==> config.mk <==
export PLATFORM = ihp-sg13g2
export DESIGN_NAME = imem_loader_flat
export DESIGN_NICKNAME = d
export VERILOG_FILES = /design/src/rtl/imem_loader_if.sv /design/src/rtl/imem_loader.sv /design/src/flat_wrapper.sv
export SDC_FILE = /design/constraint.sdc
export NUM_CORES = 1
export LEC_CHECK = 0
export CAP_MARGIN = 20
export CORE_MARGIN = 20
export CORE_UTILIZATION = 37
export DETAILED_ROUTE_END_ITERATION = 8
export DONT_BUFFER_PORTS = 1
export GPL_TIMING_DRIVEN = 0
export HOLD_SLACK_MARGIN = 0.05
export PLACE_DENSITY = 0.61
export SETUP_SLACK_MARGIN = 0.02
export SYNTH_ARGS = -nofsm -noshare
export SYNTH_HDL_FRONTEND = slang
export SYNTH_SLANG_ARGS = --single-unit
==> constraint.sdc <==
create_clock -name sysclk -period 2.9 [get_ports sysclk]
set_input_delay 0.58 -clock sysclk [delete_from_list [all_inputs] [get_ports sysclk]]
set_output_delay 0.58 -clock sysclk [all_outputs]
set_load 0.02 [all_outputs]
==> src/rtl/imem_loader_if.sv <==
// Byte-stream input and instruction-memory write bus of imem_loader.
// The loader connects through the slave modport; the stream source and memory side connect through master.
interface imem_loader_if #(
  parameter int ADDR_W = 8
);
  logic [7:0]        in_data;
  logic              in_valid;
  logic              in_ready;
  logic              imem_we;
  logic [ADDR_W-1:0] imem_addr;
  logic [7:0]        imem_wdata;

  modport slave (
    input  in_data,
    input  in_valid,
    output in_ready,
    output imem_we,
    output imem_addr,
    output imem_wdata
  );

  modport master (
    output in_data,
    output in_valid,
    input  in_ready,
    input  imem_we,
    input  imem_addr,
    input  imem_wdata
  );
endinterface

==> src/rtl/imem_loader.sv <==
// Instruction-memory loader: accepts a framed stream (length, instruction bytes, XOR checksum).
// It writes the instruction bytes to memory and enables core_run after a clean load. Define IMEM_LOADER_PAD_EN to NOP-fill the rest of memory.
module imem_loader #(
  parameter int ADDR_W    = 8,
  parameter int DEPTH     = 256,
  parameter int BASE_ADDR = 0
) (
  input  logic         sysclk,
  input  logic         sysrst_n,
  input  logic         start,
  imem_loader_if.slave bus,
  output logic         busy,
  output logic         done,
  output logic         error,
  output logic         core_run,
  output logic [7:0]   loaded_len
);

  localparam logic [2:0] S_IDLE  = 3'd0;
  localparam logic [2:0] S_LEN   = 3'd1;
  localparam logic [2:0] S_LOAD  = 3'd2;
  localparam logic [2:0] S_CHECK = 3'd3;
  localparam logic [2:0] S_DONE  = 3'd4;
  localparam logic [2:0] S_ERROR = 3'd5;
`ifdef IMEM_LOADER_PAD_EN
  localparam logic [2:0]        S_PAD  = 3'd6;
  localparam logic [ADDR_W-1:0] LAST_A = ADDR_W'(DEPTH - 1);
`endif
  localparam logic [31:0] SPACE = 32'(DEPTH - BASE_ADDR);

  logic [2:0]        state_q, state_d;
  logic              in_ready_q, in_ready_d;
  logic              imem_we_q, imem_we_d;
  logic [ADDR_W-1:0] imem_addr_q, imem_addr_d;
  logic [7:0]        imem_wdata_q, imem_wdata_d;
  logic              busy_q, busy_d;
  logic              done_q, done_d;
  logic              error_q, error_d;
  logic              core_run_q, core_run_d;
  logic [7:0]        loaded_len_q, loaded_len_d;
  logic [7:0]        len_q, len_d;
  logic [7:0]        csum_q, csum_d;
  logic [7:0]        cnt_q, cnt_d;
`ifdef IMEM_LOADER_PAD_EN
  logic [ADDR_W-1:0] pad_ptr_q, pad_ptr_d;
`endif
  logic              xfer_s;

  // in_ready mirrors the state, so a transfer is simply valid while ready is up
  assign xfer_s = bus.in_valid & in_ready_q;

  // Next-state and next-output computation for the load sequencer
  always_comb begin
    state_d      = state_q;
    imem_we_d    = 1'b0;
    imem_addr_d  = imem_addr_q;
    imem_wdata_d = imem_wdata_q;
    done_d       = done_q;
    error_d      = error_q;
    core_run_d   = core_run_q;
    loaded_len_d = loaded_len_q;
    len_d        = len_q;
    csum_d       = csum_q;
    cnt_d        = cnt_q;
`ifdef IMEM_LOADER_PAD_EN
    pad_ptr_d    = pad_ptr_q;
`endif
    case (state_q)
      S_IDLE, S_DONE, S_ERROR: begin
        if (start) begin
          state_d    = S_LEN;
          done_d     = 1'b0;
          error_d    = 1'b0;
          core_run_d = 1'b0;
          csum_d     = 8'd0;
          cnt_d      = 8'd0;
        end else begin
          state_d = state_q;
        end
      end
      S_LEN: begin
        if (xfer_s) begin
          len_d        = bus.in_data;
          csum_d       = bus.in_data;
          loaded_len_d = bus.in_data;
          if (32'(bus.in_data) > SPACE) begin
            state_d    = S_ERROR;
            error_d    = 1'b1;
            core_run_d = 1'b0;
          end else if (bus.in_data == 8'd0) begin
            state_d = S_CHECK;
          end else begin
            state_d = S_LOAD;
          end
        end else begin
          state_d = S_LEN;
        end
      end
      S_LOAD: begin
        if (xfer_s) begin
          imem_we_d    = 1'b1;
          imem_addr_d  = ADDR_W'(32'(BASE_ADDR) + 32'(cnt_q));
          imem_wdata_d = bus.in_data;
          csum_d       = csum_q ^ bus.in_data;
          cnt_d        = cnt_q + 8'd1;
          if ((cnt_q + 8'd1) == len_q) begin
            state_d = S_CHECK;
          end else begin
            state_d = S_LOAD;
          end
        end else begin
          state_d = S_LOAD;
        end
      end
      S_CHECK: begin
        if (xfer_s) begin
          if (bus.in_data == csum_q) begin
`ifdef IMEM_LOADER_PAD_EN
            // A frame that fills memory exactly has nothing left to pad
            if ((32'(BASE_ADDR) + 32'(len_q)) == 32'(DEPTH)) begin
              state_d    = S_DONE;
              done_d     = 1'b1;
              core_run_d = 1'b1;
            end else begin
              state_d   = S_PAD;
              pad_ptr_d = ADDR_W'(32'(BASE_ADDR) + 32'(len_q));
            end
`else
            state_d    = S_DONE;
            done_d     = 1'b1;
            core_run_d = 1'b1;
`endif
          end else begin
            state_d    = S_ERROR;
            error_d    = 1'b1;
            core_run_d = 1'b0;
          end
        end else begin
          state_d = S_CHECK;
        end
      end
`ifdef IMEM_LOADER_PAD_EN
      S_PAD: begin
        imem_we_d    = 1'b1;
        imem_addr_d  = pad_ptr_q;
        imem_wdata_d = 8'h00;
        pad_ptr_d    = pad_ptr_q + {{(ADDR_W-1){1'b0}}, 1'b1};
        if (pad_ptr_q == LAST_A) begin
          state_d    = S_DONE;
          done_d     = 1'b1;
          core_run_d = 1'b1;
        end else begin
          state_d = S_PAD;
        end
      end
`endif
      default: begin
        state_d = S_IDLE;
      end
    endcase
    in_ready_d = (state_d == S_LEN) || (state_d == S_LOAD) || (state_d == S_CHECK);
    busy_d     = !((state_d == S_IDLE) || (state_d == S_DONE) || (state_d == S_ERROR));
  end

  // State and output registers
  always_ff @(posedge sysclk or negedge sysrst_n) begin
    if (!sysrst_n) begin
      state_q      <= S_IDLE;
      in_ready_q   <= 1'b0;
      imem_we_q    <= 1'b0;
      imem_addr_q  <= '0;
      imem_wdata_q <= 8'd0;
      busy_q       <= 1'b0;
      done_q       <= 1'b0;
      error_q      <= 1'b0;
      core_run_q   <= 1'b0;
      loaded_len_q <= 8'd0;
      len_q        <= 8'd0;
      csum_q       <= 8'd0;
      cnt_q        <= 8'd0;
`ifdef IMEM_LOADER_PAD_EN
      pad_ptr_q    <= '0;
`endif
    end else begin
      state_q      <= state_d;
      in_ready_q   <= in_ready_d;
      imem_we_q    <= imem_we_d;
      imem_addr_q  <= imem_addr_d;
      imem_wdata_q <= imem_wdata_d;
      busy_q       <= busy_d;
      done_q       <= done_d;
      error_q      <= error_d;
      core_run_q   <= core_run_d;
      loaded_len_q <= loaded_len_d;
      len_q        <= len_d;
      csum_q       <= csum_d;
      cnt_q        <= cnt_d;
`ifdef IMEM_LOADER_PAD_EN
      pad_ptr_q    <= pad_ptr_d;
`endif
    end
  end

  assign bus.in_ready   = in_ready_q;
  assign bus.imem_we    = imem_we_q;
  assign bus.imem_addr  = imem_addr_q;
  assign bus.imem_wdata = imem_wdata_q;
  assign busy           = busy_q;
  assign done           = done_q;
  assign error          = error_q;
  assign core_run       = core_run_q;
  assign loaded_len     = loaded_len_q;

endmodule

==> src/flat_wrapper.sv <==
// flat-port wrapper written by rule: the top's interface ports become plain ports
module imem_loader_flat 
#(
  parameter int ADDR_W    = 8,
  parameter int DEPTH     = 256,
  parameter int BASE_ADDR = 0
)
  (sysclk, sysrst_n, start, busy, done, error, core_run, loaded_len, bus_in_data, bus_in_valid, bus_in_ready, bus_imem_we, bus_imem_addr, bus_imem_wdata);
  imem_loader_if #(.ADDR_W(ADDR_W)) bus_i ();
  input  logic sysclk;
  input  logic sysrst_n;
  input  logic start;
  output logic busy;
  output logic done;
  output logic error;
  output logic core_run;
  output logic [7:0] loaded_len;
  input wire logic [$bits(bus_i.in_data)-1:0] bus_in_data;
  input wire logic [$bits(bus_i.in_valid)-1:0] bus_in_valid;
  output wire logic [$bits(bus_i.in_ready)-1:0] bus_in_ready;
  output wire logic [$bits(bus_i.imem_we)-1:0] bus_imem_we;
  output wire logic [$bits(bus_i.imem_addr)-1:0] bus_imem_addr;
  output wire logic [$bits(bus_i.imem_wdata)-1:0] bus_imem_wdata;
  assign bus_i.in_data = bus_in_data;
  assign bus_i.in_valid = bus_in_valid;
  assign bus_in_ready = bus_i.in_ready;
  assign bus_imem_we = bus_i.imem_we;
  assign bus_imem_addr = bus_i.imem_addr;
  assign bus_imem_wdata = bus_i.imem_wdata;
  imem_loader #(.ADDR_W(ADDR_W), .DEPTH(DEPTH), .BASE_ADDR(BASE_ADDR)) u_core (.sysclk(sysclk), .sysrst_n(sysrst_n), .start(start), .bus(bus_i), .busy(busy), .done(done), .error(error), .core_run(core_run), .loaded_len(loaded_len));
endmodule
==> ihp-sg13g2_excerpts/config.mk <==
# Excerpt of ihp-sg13g2/config.mk
# A value set with ?= is a default, which the design's own settings replace.
export DONT_USE_CELLS += \
sg13g2_lgcp_1 \
sg13g2_sighold \
sg13g2_slgcp_1 \
sg13g2_dfrbp_2
export IO_PLACER_V ?= Metal2
export IO_PLACER_H ?= Metal3
export CORE_MARGIN ?= 17.5
export PLACE_DENSITY ?= 0.65
export MIN_ROUTING_LAYER    ?= Metal2
export MAX_ROUTING_LAYER    ?= Metal5
==> ihp-sg13g2_excerpts/tech.lef <==
# Excerpt of ihp-sg13g2/lef/sg13g2_tech.lef
LAYER Metal1
  TYPE ROUTING ;
  DIRECTION HORIZONTAL ;
  PITCH 0.42 ;
  WIDTH 0.16 ;
END Metal1
LAYER Metal2
  TYPE ROUTING ;
  DIRECTION VERTICAL ;
  PITCH 0.48 ;
  WIDTH 0.20 ;
END Metal2
LAYER Metal3
  TYPE ROUTING ;
  DIRECTION HORIZONTAL ;
  PITCH 0.42 ;
  WIDTH 0.20 ;
END Metal3
LAYER Metal4
  TYPE ROUTING ;
  DIRECTION VERTICAL ;
  PITCH 0.48 ;
  WIDTH 0.20 ;
END Metal4
LAYER Metal5
  TYPE ROUTING ;
  DIRECTION HORIZONTAL ;
  PITCH 0.42 ;
  WIDTH 0.20 ;
END Metal5
# Excerpt of ihp-sg13g2/lef/sg13g2_stdcell.lef
SITE CoreSite
  CLASS CORE ;
  SIZE 0.48 BY 3.78 ;
END CoreSite
==> ihp-sg13g2_excerpts/setRC.tcl <==
# Excerpt of ihp-sg13g2/setRC.tcl
# kohm/um and pF/um, for estimates until the routed wires are extracted.
set_layer_rc -layer Metal2 -resistance 2.53519E-03 -capacitance 1.69121E-04
set_layer_rc -layer Metal3 -resistance 1.54329E-03 -capacitance 1.82832E-04
set_layer_rc -layer Metal4 -resistance 6.31424E-04 -capacitance 1.66454E-04
set_layer_rc -layer Metal5 -resistance 6.84051E-04 -capacitance 8.57431E-05
set_wire_rc -signal -resistance 2.07259E-03 -capacitance 1.73072E-04
set_wire_rc -clock -resistance 2.48603E-03 -capacitance 1.44812E-04
==> ihp-sg13g2_excerpts/cells.lib <==
/* An excerpt, not the whole library; the values are those that the flow read. It holds, for a
   selection of cell families, the type with the most instances after synthesis of run 1. Some cells
   of the worst setup path after synthesis of run 1 are included. Delay tables are given for some
   arcs of that path, cut to the rows and columns near its slews and loads. Where several tables fit
   an arc's edges, the slowest sets its delay; tables that set no delay on this path are left out.
   Other cells, attributes and tables are omitted. */
/* ihp-sg13g2/lib/sg13g2_stdcell_typ_1p20V_25C.lib */
library (sg13g2_stdcell_typ_1p20V_25C) {
  delay_model : table_lookup;
  capacitive_load_unit (1,pf);
  leakage_power_unit : "1pW";
  time_unit : "1ns";
  voltage_unit : "1V";
  input_threshold_pct_fall : 50;
  input_threshold_pct_rise : 50;
  nom_temperature : 25;
  nom_voltage : 1.2;
  output_threshold_pct_fall : 50;
  output_threshold_pct_rise : 50;
  slew_lower_threshold_pct_fall : 20;
  slew_lower_threshold_pct_rise : 20;
  slew_upper_threshold_pct_fall : 80;
  slew_upper_threshold_pct_rise : 80;
  operating_conditions (sg13g2_stdcell_typ_1p20V_25C) {
    process : 1;
    temperature : 25;
    voltage : 1.2;
  }
  lu_table_template (TIMING_DELAY_7x7ds1) {
    variable_1 : input_net_transition;
    variable_2 : total_output_net_capacitance;
  }
  cell (sg13g2_a221oi_1) {
    area : 14.5152;
    pin (Y) {
      direction : "output";
      function : "!((A1*A2)+(B1*B2)+C1)";
      max_capacitance : 0.3;
      timing () {
        related_pin : "B1";
        timing_sense : negative_unate;
        timing_type : combinational;
        when : "(A1 * !A2 * B2 * !C1)";
        cell_rise (TIMING_DELAY_7x7ds1) {
          index_1 ("0.0186, 0.0966");
          index_2 ("0.001, 0.0234");
          values ( \
            "0.0954356, 0.296232", \
            "0.122105, 0.32595" \
          );
        }
      }
    }
    pin (A1) {
      direction : "input";
      capacitance : 0.00296655;
      rise_capacitance : 0.00294125;
      fall_capacitance : 0.00299185;
    }
    pin (A2) {
      direction : "input";
      capacitance : 0.00300247;
      rise_capacitance : 0.00305076;
      fall_capacitance : 0.00295419;
    }
    pin (B1) {
      direction : "input";
      capacitance : 0.00292453;
      rise_capacitance : 0.00291621;
      fall_capacitance : 0.00293285;
    }
    pin (B2) {
      direction : "input";
      capacitance : 0.00302059;
      rise_capacitance : 0.00308525;
      fall_capacitance : 0.00295594;
    }
    pin (C1) {
      direction : "input";
      capacitance : 0.0028559;
      rise_capacitance : 0.00293337;
      fall_capacitance : 0.00277843;
    }
  }
  cell (sg13g2_dfrbpq_1) {
    area : 48.9888;
    cell_leakage_power : 510.516;
    pin (Q) {
      direction : "output";
      function : "IQ";
      max_capacitance : 0.3;
    }
    pin (CLK) {
      direction : "input";
      capacitance : 0.00276968;
      rise_capacitance : 0.00296935;
      fall_capacitance : 0.00253673;
    }
    pin (D) {
      direction : "input";
      capacitance : 0.00141962;
      rise_capacitance : 0.00140953;
      fall_capacitance : 0.00142972;
    }
    pin (RESET_B) {
      direction : "input";
      capacitance : 0.00508666;
      rise_capacitance : 0.00509659;
      fall_capacitance : 0.00507838;
    }
    ff (IQ,IQN) {
      clear : "RESET_B'";
      clocked_on : "CLK";
      next_state : "D";
    }
  }
  cell (sg13g2_nor2_1) {
    area : 7.2576;
    cell_leakage_power : 82.9235;
    pin (Y) {
      direction : "output";
      function : "!(A+B)";
      max_capacitance : 0.3;
      timing () {
        related_pin : "B";
        timing_sense : negative_unate;
        timing_type : combinational;
        cell_fall (TIMING_DELAY_7x7ds1) {
          index_1 ("0.0966, 0.174");
          index_2 ("0.001, 0.0234");
          values ( \
            "0.0431965, 0.119781", \
            "0.0545436, 0.154157" \
          );
        }
      }
    }
    pin (A) {
      direction : "input";
      capacitance : 0.00304068;
      rise_capacitance : 0.00301218;
      fall_capacitance : 0.00306918;
    }
    pin (B) {
      direction : "input";
      capacitance : 0.00291906;
      rise_capacitance : 0.00299277;
      fall_capacitance : 0.00284534;
    }
  }
  cell (sg13g2_o21ai_1) {
    area : 9.072;
    cell_leakage_power : 126.64;
    pin (Y) {
      direction : "output";
      function : "!((A1+A2)*B1)";
      max_capacitance : 0.3;
    }
    pin (A1) {
      direction : "input";
      capacitance : 0.00337155;
      rise_capacitance : 0.00346418;
      fall_capacitance : 0.00327892;
    }
    pin (A2) {
      direction : "input";
      capacitance : 0.0033406;
      rise_capacitance : 0.00352754;
      fall_capacitance : 0.00315366;
    }
    pin (B1) {
      direction : "input";
      capacitance : 0.00320963;
      rise_capacitance : 0.00329962;
      fall_capacitance : 0.00311964;
    }
  }
  cell (sg13g2_or3_1) {
    area : 12.7008;
    pin (X) {
      direction : "output";
      function : "(A+B+C)";
      max_capacitance : 0.3;
      timing () {
        related_pin : "B";
        timing_sense : positive_unate;
        timing_type : combinational;
        cell_fall (TIMING_DELAY_7x7ds1) {
          index_1 ("0.0186, 0.0966");
          index_2 ("0.001, 0.0234");
          values ( \
            "0.128107, 0.203094", \
            "0.156272, 0.231527" \
          );
        }
      }
    }
    pin (A) {
      direction : "input";
      capacitance : 0.00259423;
      rise_capacitance : 0.00260481;
      fall_capacitance : 0.00258366;
    }
    pin (B) {
      direction : "input";
      capacitance : 0.00252763;
      rise_capacitance : 0.00256438;
      fall_capacitance : 0.00249088;
    }
    pin (C) {
      direction : "input";
      capacitance : 0.00240308;
      rise_capacitance : 0.00249939;
      fall_capacitance : 0.00230678;
    }
  }
  cell (sg13g2_xor2_1) {
    area : 14.5152;
    pin (X) {
      direction : "output";
      function : "(A^B)";
      max_capacitance : 0.3;
      timing () {
        related_pin : "A";
        timing_sense : positive_unate;
        timing_type : combinational;
        when : "!B";
        cell_fall (TIMING_DELAY_7x7ds1) {
          index_1 ("0.0186, 0.0966");
          index_2 ("0.001, 0.0234, 0.039");
          values ( \
            "0.0876569, 0.14919, 0.184604", \
            "0.116582, 0.179129, 0.214719" \
          );
        }
      }
    }
    pin (A) {
      direction : "input";
      capacitance : 0.00574527;
      rise_capacitance : 0.00581365;
      fall_capacitance : 0.00567688;
    }
    pin (B) {
      direction : "input";
      capacitance : 0.00513561;
      rise_capacitance : 0.00521677;
      fall_capacitance : 0.00505445;
    }
  }
}
=== Yosys cells after proc, flatten, opt, wreduce, memory -nomap -nowiden ===
Index checks and enable logic that the tools add are counted.

* Input port bits: 12
* Register bits: 49
* Word-level logic and storage cells: 78
* Output and inout bits: 30

* Equality and inequality tests: 18
* $add $sub $neg: 1
* Multiplexer cells: 26
* Bitwise operators: 2
* Reduce and logical (&&, ||, !) cells: 19

{| class="wikitable"
|+ Operators by type and width
! cell !! count
|-
| $mux 8 || 4
|-
| $pmux 8 s3 || 1
|-
| $eq 8x8->1 || 2
|-
| $pmux 8 s2 || 1
|-
| $mux 1 || 13
|-
| $eq 3x2->1 const B || 4
|-
| $eq 3x3->1 const B || 4
|-
| $pmux 3 s4 || 1
|-
| $reduce_and 4->1 || 3
|-
| $add 8x1->8 const B || 1
|-
| $logic_not 8->1 || 1
|-
| $ne 2x1->1 const B || 4
|-
| $xor 8x8->8 || 1
|-
| $eq 3x1->1 const B || 2
|-
| $logic_not 3->1 || 2
|-
| $mux 3 || 2
|-
| $pmux 1 s2 || 3
|-
| $reduce_and 3->1 || 2
|-
| $logic_or 1x1->1 || 4
|-
| $ne 2x2->1 const B || 2
|-
| $reduce_and 2->1 || 2
|-
| $reduce_bool 2->1 || 2
|-
| $reduce_bool 3->1 || 1
|-
| $reduce_or 3->1 || 1
|-
| other kinds (3) || 3
|}

=== Longest topological paths before layout ===
Gate-level depths: netlist of run 1.

* Depth in word-level cells: 9
* Mapped depth: 9

=== Worst setup path after synthesis of run 1 ===
No wires, ideal clock.

* Kind: input to register
* Start point: input port bus_in_data[7]
* End point: register u_core.busy_q (netlist: u_core.busy)
* Data required time: 2.779 ns
* Library setup time: 0.121 ns
* Stages: 6
* Setup slack: 1.509 ns
* Data arrival time: 1.270 ns
* Path through: xor2_1 -> nor4_1 -> nand2_1 -> a221oi_1 -> nor2_1 -> or3_1

* Longest elaborated chain between the ends: 8
* Elaborated cells on any way between the ends: 13
* Classes of those cells: eq/ne (3); mux (5); reduce/logical (5)

{| class="wikitable"
|+ RTL lines
! element !! RTL line !! source
|-
| start, declared || flat_wrapper.sv:18 || <nowiki>input wire logic [$bits(bus_i.in_data)-1:0] bus_in_data;</nowiki>
|-
| $eq 8x8->1 or $logic_not 8->1 (tied branches) || imem_loader.sv:117, imem_loader.sv:90 ||
|-
| $mux 1 (on tied branches) || imem_loader.sv:117, imem_loader.sv:90 ||
|-
| $mux 3 or $mux 2 (tied branches) || imem_loader.sv:116, imem_loader.sv:82 ||
|-
| $pmux 3 s4 (*) || imem_loader.sv:68 || <nowiki>case (state_q)</nowiki>
|-
| $eq 3x3->1 or $logic_not 3->1 (tied branches) || imem_loader.sv:162 || <nowiki>busy_d = !((state_d == S_IDLE) || (state_d == S_DONE) || (state_d == S_ERROR));</nowiki>
|-
| $logic_or 1x1->1 || imem_loader.sv:162 ||
|-
| $logic_or 1x1->1 (*) || imem_loader.sv:162 ||
|-
| $logic_not 1->1 (*) || imem_loader.sv:162 ||
|-
| net u_core.busy_d || imem_loader.sv:36 || <nowiki>logic busy_q, busy_d;</nowiki>
|-
| end signal, assigned || imem_loader.sv:190 || <nowiki>busy_q <= busy_d;</nowiki>
|-
| end, declared || imem_loader.sv:36 ||
|}

The timed path passes the listed nets; every way through them passes the cells marked *.
A chain may end at the register's enable or synchronous reset.

=== Worst setup path after layout of run 1 ===
* Start point: input port bus_in_valid
* End point: register u_core.imem_wdata_q[5] (netlist: u_core.bus.imem_wdata[5])

* Longest elaborated chain between the ends: 2

{| class="wikitable"
|+ RTL lines
! element !! RTL line !! source
|-
| start, declared || flat_wrapper.sv:19 || <nowiki>input wire logic [$bits(bus_i.in_valid)-1:0] bus_in_valid;</nowiki>
|-
| $and 1x1->1 || imem_loader.sv:50 || <nowiki>assign xfer_s = bus.in_valid & in_ready_q;</nowiki>
|-
| $reduce_and 2->1 (no source line) || n/a ||
|-
| end signal, assigned || imem_loader.sv:189 || <nowiki>imem_wdata_q <= imem_wdata_d;</nowiki>
|-
| end, declared || imem_loader.sv:35 || <nowiki>logic [7:0] imem_wdata_q, imem_wdata_d;</nowiki>
|}

Every way passes these cells.

=== The excerpt's cells in the synthesized netlist of run 1 ===
{| class="wikitable"
|+ Instances and area
! cell !! count !! area of all instances (sq um)
|-
| dfrbpq_1 || 48 || 2,351.5
|-
| o21ai_1 || 35 || 317.5
|-
| nor2_1 || 26 || 188.7
|-
| xor2_1 || 10 || 145.2
|-
| a221oi_1 || 3 || 43.5
|-
| or3_1 || 1 || 12.7
|-
| types not in the excerpt (26) || 113 || 1,346.2
|-
| all cells || 236 || 4,405.3
|}

=== Cell delays on the worst setup path before layout of run 1 ===
No wires, ideal clock.

* Kind: input to register
* Input arrival: 0.5800 ns

{| class="wikitable"
|+ Arc by arc
! cell !! arc !! edge in and out !! slew at the input (ns) !! fanout !! output load (pF) !! cell delay (ns) !! arrival at the output (ns)
|-
| xor2_1 || A -> X || fall -> fall || 0.0000 || 1 || 0.0030 || 0.0863 || 0.6663
|-
| nor4_1 || B -> Y || fall -> rise || 0.0458 || 1 || 0.0031 || 0.1447 || 0.8110
|-
| nand2_1 || B -> Y || rise -> fall || 0.1167 || 3 || 0.0088 || 0.1014 || 0.9124
|-
| a221oi_1 || B1 -> Y || fall -> rise || 0.0763 || 2 || 0.0063 || 0.1631 || 1.0755
|-
| nor2_1 || B -> Y || rise -> fall || 0.1478 || 1 || 0.0025 || 0.0568 || 1.1323
|-
| or3_1 || B -> X || fall -> fall || 0.0408 || 1 || 0.0014 || 0.1376 || 1.2699
|}

* Data arrival time: 1.2699 ns
* Data required time: 2.7788 ns
* Setup slack: 1.5088 ns

==> results.toml, run 1 <==
[global_route]
grt-busiest-layer = "Metal2"
overflow = 0
grt_pass1_vias = 1751
grt_max_degree = 49
grt_util_all_layers_pct = 5.08
grtUsagemetal3_pct = 8.05
antenna_found_initial = 0
grtUsagemetal2_pct = 12.8
grt_pass1_wl_microns = 12100
use_metal4_pct = 0

[placed_design]
place.gp.congestion = 0.496
hpwlAfterDp_microns = 5800
portBuffers = 0

[logic_synthesis]
ys_ff_latch = 48
syn_area_sq_mm = 0.00441
yosys_warnings = 1
synth_ff_type = "dfrbpq_1"
synthCells = 236
synthTopCellsByArea = "dfrbpq_1 (53%), mux2_1 (9.9%), o21ai_1 (7.2%)"
synth_top_cell_by_area = "dfrbpq_1"
synth-seq-area-share_pct = 53.4
syn_nets = 248
netlist.area_leader.share_pct = 53.4
synth_area_per_cell_sq_um = 18.7
ys_types = 32

[cells_and_area]
layout_commonest_cell = "dfrbpq_1"
diodes = 0
layout.nets = 269
area_growth_pct = 4.61
layout_common_cells = "dfrbpq_1 (48), o21ai_1 (35), nor2_1 (26)"
layout-drive-gt1-share_pct = 9.41
n_fill_cell = 693

[run]
drv_cap = 0

[critical_path]
crit_required_ps = 3020
cp-end-kind = "flip-flop"
cp.arrival_ps = 1630
cp-start-kind = "primary input"
reg2reg_slack_ps = 1390
timing.rr.end = "u_core.csum_q[1]"
critPathKind = "in2reg"
r2r_cells = 10
cp_max_fo = 8
rr_startpoint = "u_core.state_q[1]"

[sta]
hold_viol = 0
fin_crit_sh_pct = 52.3
hold_slack_ps = 318
fin_tns_setup_ps = 0
worst_pin_slew_ps = 294
layout_min_cycle_time_ps = 1520
fin_skew_ps = 5.13
drv_fanout = 0
relSlewSlack_pct = 88.3
rsz0062_at_grt = "false"
slew_violations = 0
setup_viol = 0
fmax_ghz = 0.660

[floorplanning]
core_area_sq_mm = 0.0115
die_area_sq_mm = 0.0222
die_height_microns = 149
tapCellCount = 0
die_x_microns = 149
rows = 28
start_util_pct = 38.4
ioPinCount = 42

[cts]
cts_max_path_buffers = 2
clkTransAtPathRegs_ps = 50
clock_latency_ps = 230
hold_buffers = 0
cts_tree = "built"
htreeDepth = 3
cts_setup_buffers = 0
cts_resized = 0
numClockSinks = 48
cts_buffers = 9
root_buffer = "buf_4"

[drt]
vias = 1681
drtIter0Drc = 50
drc = 0
viasPerCell = 6.59
wl_per_cell_microns = 30.7
ant_nets = 0
wirelength_microns = 7830
dr.pass1.iters = 4

[power]
worst_ir_drop_vdd_mv = 2.40
p_sw_mw = 0.592
pwr-share-clk_pct = 11.7
power.leakage_nw = 453
pwr-share-seq_pct = 65.1
comb_power_share_pct = 23.1
p_int_mw = 1.57
p_per_area_mw_per_mm2 = 469
p_sw_share_pct = 27.3

[hold_path]
hold_path_class = "reg2reg"
min_to = "u_core.csum_q[7]"
hold_path_depth = 2
hold_path.startpoint = "u_core.csum_q[7]"

[outcome]
status = "completed"
[layout make-up]
cell class	instances	area (sq um)	area share, %
timing repair buffer	10	72.6	1.57
inverter	6	32.7	0.709
buffer	13	160	3.46
sequential	48	2350	51.0
clock buffer	9	131	2.83
multi-input combinational	169	1860	40.4
[cells by family (layout without fill, tap and decap cells)]
family / count (synthesis) / in the layout / synth area share, %
flip-flops: 48 / 48 / 53.4
multiplexers: 24 / 24 / 9.88
XOR/XNOR: 16 / 16 / 5.27
AO/OA/AOI/OAI: 47 / 47 / 10.3
AND/OR/NAND/NOR: 82 / 82 / 16.8
buffers and inverters: 19 / 38 / 4.37
[layer usage]
layer,vias up,wire length (microns)
Metal1,899,-
Metal2,766,4230
Metal3,16,3540
Metal4,0,55
Metal5,-,0
[cell usage after synthesis, types with 6 or more instances]
library cell and number:
dfrbpq_1 48, o21ai_1 35, nor2_1 26, mux2_1 24, nand2_1 21, xor2_1 10, a21oi_1 6, inv_1 6
nand3_1 6, nor2b_1 6, xnor2_1 6
[metrics by stage]
step / utilization (%) / std cells / power, mW / instance area (sq um) / worst slack, ps
4_1_cts: 40.1 / 255 / 2.19 / 4610 / 1350
5_1_grt: 40.1 / 255 / 2.28 / 4610 / 1280
3_5_place_dp: 39.0 / 246 / 1.94 / 4480 / 1100
2_1_floorplan: - / 236 / 1.79 / 4410 / 1510
3_3_place_gp: 38.4 / 236 / 1.90 / 4410 / 1350
6_report: 40.1 / 255 / 2.16 / 4610 / 1380
[worst max path at each step]
stage / startpoint / to / slack (ps) / cells past startpoint
2_1_floorplan: bus_in_data[7] / u_core.busy / 1510 / 6
3_3_place_gp: bus_in_data[2] / u_core.busy / 1350 / 6
3_5_place_dp: bus_in_valid / u_core.bus.imem_wdata[5] / 1100 / 7
4_1_cts: bus_in_valid / u_core.bus.imem_wdata[5] / 1350 / 7
5_1_grt: u_core.state_q[0] / u_core.bus.imem_wdata[1] / 1280 / 8
6_report: bus_in_valid / u_core.bus.imem_wdata[5] / 1380 / 7
[registers in the layout (all words and copies together) (netlist names), 3 cells and up]
name	flops
u_core.csum_q	8
u_core.bus.imem_wdata	8
u_core.bus.imem_addr	8
u_core.loaded_len	8
u_core.state_q	3
u_core.cnt_q	8
[worst max-delay path, cell delays in order]
cell,delay [ps]
nand4_1,30
buf_1,130
buf_2,120
buf_1,160
buf_2,150
buf_1,250
mux2_1,210
[power groups by stage]
stage | combinational, mW | clock (mW) | sequential (mW)
finish | 0.500 | 0.254 | 1.41
global route | 0.555 | 0.288 | 1.43
floorplan | 0.414 | 0 | 1.37
global placement | 0.479 | 0 | 1.43
CTS | 0.504 | 0.267 | 1.42
detailed placement | 0.507 | 0 | 1.43
Note: power is estimated with default switching activity, not from simulation.
==> run 2, diff against run 1 <==
==> constraint.sdc (replaced) <==
create_clock -name sysclk -period 1.4 [get_ports sysclk]
set_input_delay 0.28 -clock sysclk [delete_from_list [all_inputs] [get_ports sysclk]]
set_output_delay 0.28 -clock sysclk [all_outputs]
set_load 0.02 [all_outputs]
==> results.toml, run 2 (same netlist as run 1, synthesis figures left out) <==
[global_route]
grt_max_degree = 49
overflow = 0
antenna_found_initial = 0
grt_pass1_vias = 1760
grt_pass1_wl_microns = 12200
grt_util_all_layers_pct = 5.13

[cts]
clock_latency_ps = 240
htreeDepth = 3
hold_buffers = 0
cts_tree = "built"
cts_max_path_buffers = 2
clkTransAtPathRegs_ps = 40
numClockSinks = 48
root_buffer = "buf_4"
cts_buffers = 9

[drt]
wl_per_cell_microns = 30.6
viasPerCell = 6.52
drtIter0Drc = 62
drc = 0
vias = 1689
dr.pass1.iters = 4
ant_nets = 0
wirelength_microns = 7930

[floorplanning]
ioPinCount = 42
start_util_pct = 38.4
die_x_microns = 149
die_area_sq_mm = 0.0222
rows = 28
core_area_sq_mm = 0.0115
tapCellCount = 0
die_height_microns = 149

[critical_path]
path_cells = "buf_8 > buf_2 > and4_1 > buf_8 > xnor2_1 > a221oi_1 > or4_1 > nor3_2 > or3_1"
cp_max_fo = 8
critPathKind = "reg2reg"
slowest_stage = "or4_1"
cp.arrival_ps = 1460
cp-end-kind = "flip-flop"
crit_required_ps = 1520
max_stage_delay_ps = 240
cp-start-kind = "flip-flop"
path_common_cell = "buf_8"

[sta]
rsz0062_at_grt = "true"
layout_min_cycle_time_ps = 1340
hold_viol = 0
hold_slack_ps = 146
worst_pin_slew_ps = 232
setup_viol = 0
fin_skew_ps = 7.38
slew_violations = 0
relSlewSlack_pct = 90.7
drv_fanout = 0
fin_crit_sh_pct = 95.8
fmax_ghz = 0.746

[cells_and_area]
layout_commonest_cell = "dfrbpq_1"
layout_common_cells = "dfrbpq_1 (47), o21ai_1 (35), nor2_1 (26)"
area_growth_pct = 6.14
multiInputGateArea_sq_mm = 0.00186
n_fill_cell = 694
layout-drive-gt1-share_pct = 13.1
diodes = 0
layout.nets = 273
final_cells = 259
seq_area_sq_mm = 0.00235

[outcome]
status = "completed"

[power]
p_per_area_mw_per_mm2 = 975
power.leakage_nw = 450
worst_ir_drop_vdd_mv = 6.00

[placed_design]
post-place-cells = 246
place.gp.congestion = 0.496
hpwlAfterDp_microns = 5800
portBuffers = 0

[run]
drv_cap = 0

[hold_path]
hold_path_class = "in2async"
## run 2: changes by cell type in the layout (fill, tap and decap cells not counted)
cell / before / now
inv_2: 0 / 1
buf_1: 14 / 10
inv_1: 6 / 5
buf_8: 3 / 4
buf_4: 10 / 11
buf_2: 5 / 11
dfrbpq_1: 48 / 47
dfrbpq_2: 0 / 1
## run 2: worst paths after layout
path / slack, ps / to / from / cells past startpoint
worst max-delay path: 60 / u_core.busy / u_core.cnt_q[0] / 9
min in group sysclk: 150 / u_core.csum_q[6] / bus_in_data[6] / 2
worst max register to register: 60 / u_core.busy / u_core.cnt_q[0] / 9
worst min register to register: 320 / u_core.csum_q[7] / u_core.csum_q[7] / 2
worst min-delay path: 150 / u_core.done / sysrst_n / 0
max in group asynchronous: 1210 / u_core.bus.imem_wdata[4] / sysrst_n / 0
## run 2: layer usage
metal / GRT usage [%] / vias up / routed length, microns
Metal5: 0 / - / 0
Metal3: 8.13 / 6 / 3610
Metal2: 13.0 / 773 / 4300
Metal4: 0 / 0 / 21
Metal1: - / 910 / -
## run 2: final cells by class
type,count,area share [%]
flip-flops and latches,48,50.3
clock buffers,9,2.79
inverters,6,0.737
plain buffers,13,3.45
repair buffers,14,2.87
multi-input cells,169,39.8
## run 2: where the power goes
part	internal [mW]	switching, mW	total (mW)
Sequential	2.48	0.437	2.92
Clock	0.236	0.286	0.522
Combinational	0.595	0.520	1.11
Total	3.32	1.24	4.56
## run 2: repair_timing
item	4_1_cts	5_1_grt
pin swaps	1	0
setup endpoints to repair	25	16
resized for setup	6	4
gates cloned	0	0
setup buffers	2	2
## run 2: metrics by stage
| step | utilization, % | setup WS (ps) | TNS [ps] | total power [mW] | cell area (sq um) |
|---|---|---|---|---|---|
| floorplan | - | 280 | 0 | 3.70 | 4410 |
| global placement | 38.4 | 74.0 | 0 | 3.95 | 4410 |
| detailed placement | 39.0 | -121 | -2100 | 4.01 | 4480 |
| CTS | 40.5 | 45.9 | 0 | 4.59 | 4650 |
| global route | 40.7 | 2.01 | 0 | 4.80 | 4680 |
| finish | 40.7 | 59.3 | 0 | 4.56 | 4680 |
## run 2: worst max-delay path, delay by kind of cell (launching register included)
kind                   cells  cell delay (ps)
AO/OA/AOI/OAI              1              110
buffers and inverters      3              260
AND/OR/NAND/NOR            4              580
XOR/XNOR                   1               80
flip-flops                 1              190
==> run 3, diff against run 2 <==
==> constraint.sdc (replaced) <==
create_clock -name sysclk -period 1.4 [get_ports sysclk]
set_input_delay 0.14 -clock sysclk [delete_from_list [all_inputs] [get_ports sysclk]]
set_output_delay 0.14 -clock sysclk [all_outputs]
set_load 0.02 [all_outputs]
==> results.toml, run 3 (same netlist as run 1, synthesis figures left out) <==
[floorplanning]
start_util_pct = 38.4
tapCellCount = 0
die_area_sq_mm = 0.0222
core_area_sq_mm = 0.0115
die_height_microns = 149
die_x_microns = 149
rows = 28
ioPinCount = 42

[critical_path]
critPathKind = "reg2reg"
cp.arrival_ps = 1460
crit_required_ps = 1520
cp_max_fo = 8
cp-end-kind = "flip-flop"
cp-start-kind = "flip-flop"

[cells_and_area]
layout_common_cells = "dfrbpq_1 (47), o21ai_1 (35), nor2_1 (26)"
final_cells = 277
stdcell_area_sq_mm = 0.00491
diodes = 0
layout_commonest_cell = "dfrbpq_1"
layout.nets = 291
area_growth_pct = 11.4
layout-drive-gt1-share_pct = 12.3

[cts]
cts_buffers = 9
root_buffer = "buf_4"
clkTransAtPathRegs_ps = 50
clock_latency_ps = 240
cts_max_path_buffers = 2
htreeDepth = 3
cts_tree = "built"
numClockSinks = 48

[drt]
drtIter0Drc = 63
ant_nets = 0
dr.pass1.iters = 4
wl_per_cell_microns = 30.4
drc = 0
wirelength_microns = 8420
viasPerCell = 6.39
vias = 1771

[sta]
fin_skew_ps = 6.87
fin_crit_sh_pct = 95.7
hold_viol = 0
slew_violations = 0
drv_fanout = 0
worst_pin_slew_ps = 239
layout_min_cycle_time_ps = 1340
fmax_ghz = 0.747
rsz0062_at_grt = "true"
setup_viol = 0
relSlewSlack_pct = 90.5

[global_route]
grt_pass1_wl_microns = 12600
grt_util_all_layers_pct = 5.34
grt_pass1_vias = 1823
antenna_found_initial = 0
grt_max_degree = 38
overflow = 0

[power]
p_per_area_mw_per_mm2 = 940
power.leakage_nw = 439
worst_ir_drop_vdd_mv = 6.05

[outcome]
status = "completed"

[run]
drv_cap = 0

[hold_path]
hold_path_class = "in2reg"

[placed_design]
post-place-cells = 246
hpwlAfterDp_microns = 5800
portBuffers = 0
placed_area_sq_mm = 0.00448
place.gp.congestion = 0.496
## run 3: changes by cell type in the layout (fill, tap and decap cells not counted), sizes merged
| cell | change |
|---|---|
| buf | +7 |
| dlygate4sd3 | +11 |
## run 3: path summary, 6_finish.rpt
path	start	to	slack [ps]	cells after the start
worst max-delay path	u_core.cnt_q[0]	u_core.busy	60	9
worst min-delay path	bus_in_data[7]	u_core.csum_q[7]	80	3
worst max register to register	u_core.cnt_q[0]	u_core.busy	60	9
worst min register to register	u_core.csum_q[7]	u_core.csum_q[7]	320	2
max in group asynchronous	sysrst_n	u_core.bus.imem_wdata[4]	510	3
min in group asynchronous	sysrst_n	u_core.cnt_q[6]	470	1
## run 3: report_power, final
| part | total [mW] | switching [mW] | internal [mW] |
|---|---|---|---|
| Clock | 0.531 | 0.294 | 0.236 |
| Sequential | 2.92 | 0.434 | 2.48 |
| Combinational | 1.16 | 0.548 | 0.614 |
## run 3: what timing repair did
action / CTS / global route
endpoints found under the hold margin: 36 / 0
setup endpoints to repair: 25 / 16
hold buffers: 11 / 0
pin swaps: 1 / 0
gates resized for setup: 6 / 4
setup buffers: 2 / 2
## run 3: final cells by class
class,instances,area [sq um]
buffer,13,161
fill,688,6580
sequential,48,2350
timing repair buffer,32,365
multi-input combinational,169,1860
clock buffer,9,131
inverter,6,34.5
## run 3: metrics by stage
| step | setup WS (ps) | TNS, ps | utilization (%) | power, mW | hold WS (ps) |
|---|---|---|---|---|---|
| 2_1_floorplan | 280 | 0 | - | 3.70 | 237 |
| 3_3_place_gp | 74.0 | 0 | 38.4 | 3.95 | 245 |
| 3_5_place_dp | -121 | -2100 | 39.0 | 4.01 | 250 |
| 4_1_cts | 21.5 | 0 | 42.1 | 4.64 | 65.3 |
| 5_1_grt | 2.14 | 0 | 42.7 | 4.85 | 67.5 |
| 6_report | 60.5 | 0 | 42.7 | 4.61 | 78.7 |
## run 3: critical path, cell delays in order, from the launching register on
cell	delay, ps
dfrbpq_1	190
buf_8	70
buf_2	100
and4_1	170
buf_8	90
xnor2_1	80
a221oi_1	110
or4_1	240
nor3_2	80
or3_1	90
## run 3: metal layers
| metal | GRT usage, % | vias to the layer above | wire length, microns |
|---|---|---|---|
| Metal5 | 0 | - | 0 |
| Metal4 | 0 | 0 | 66 |
| Metal3 | 8.46 | 13 | 3850 |
| Metal2 | 13.5 | 813 | 4500 |
| Metal1 | - | 945 | - |
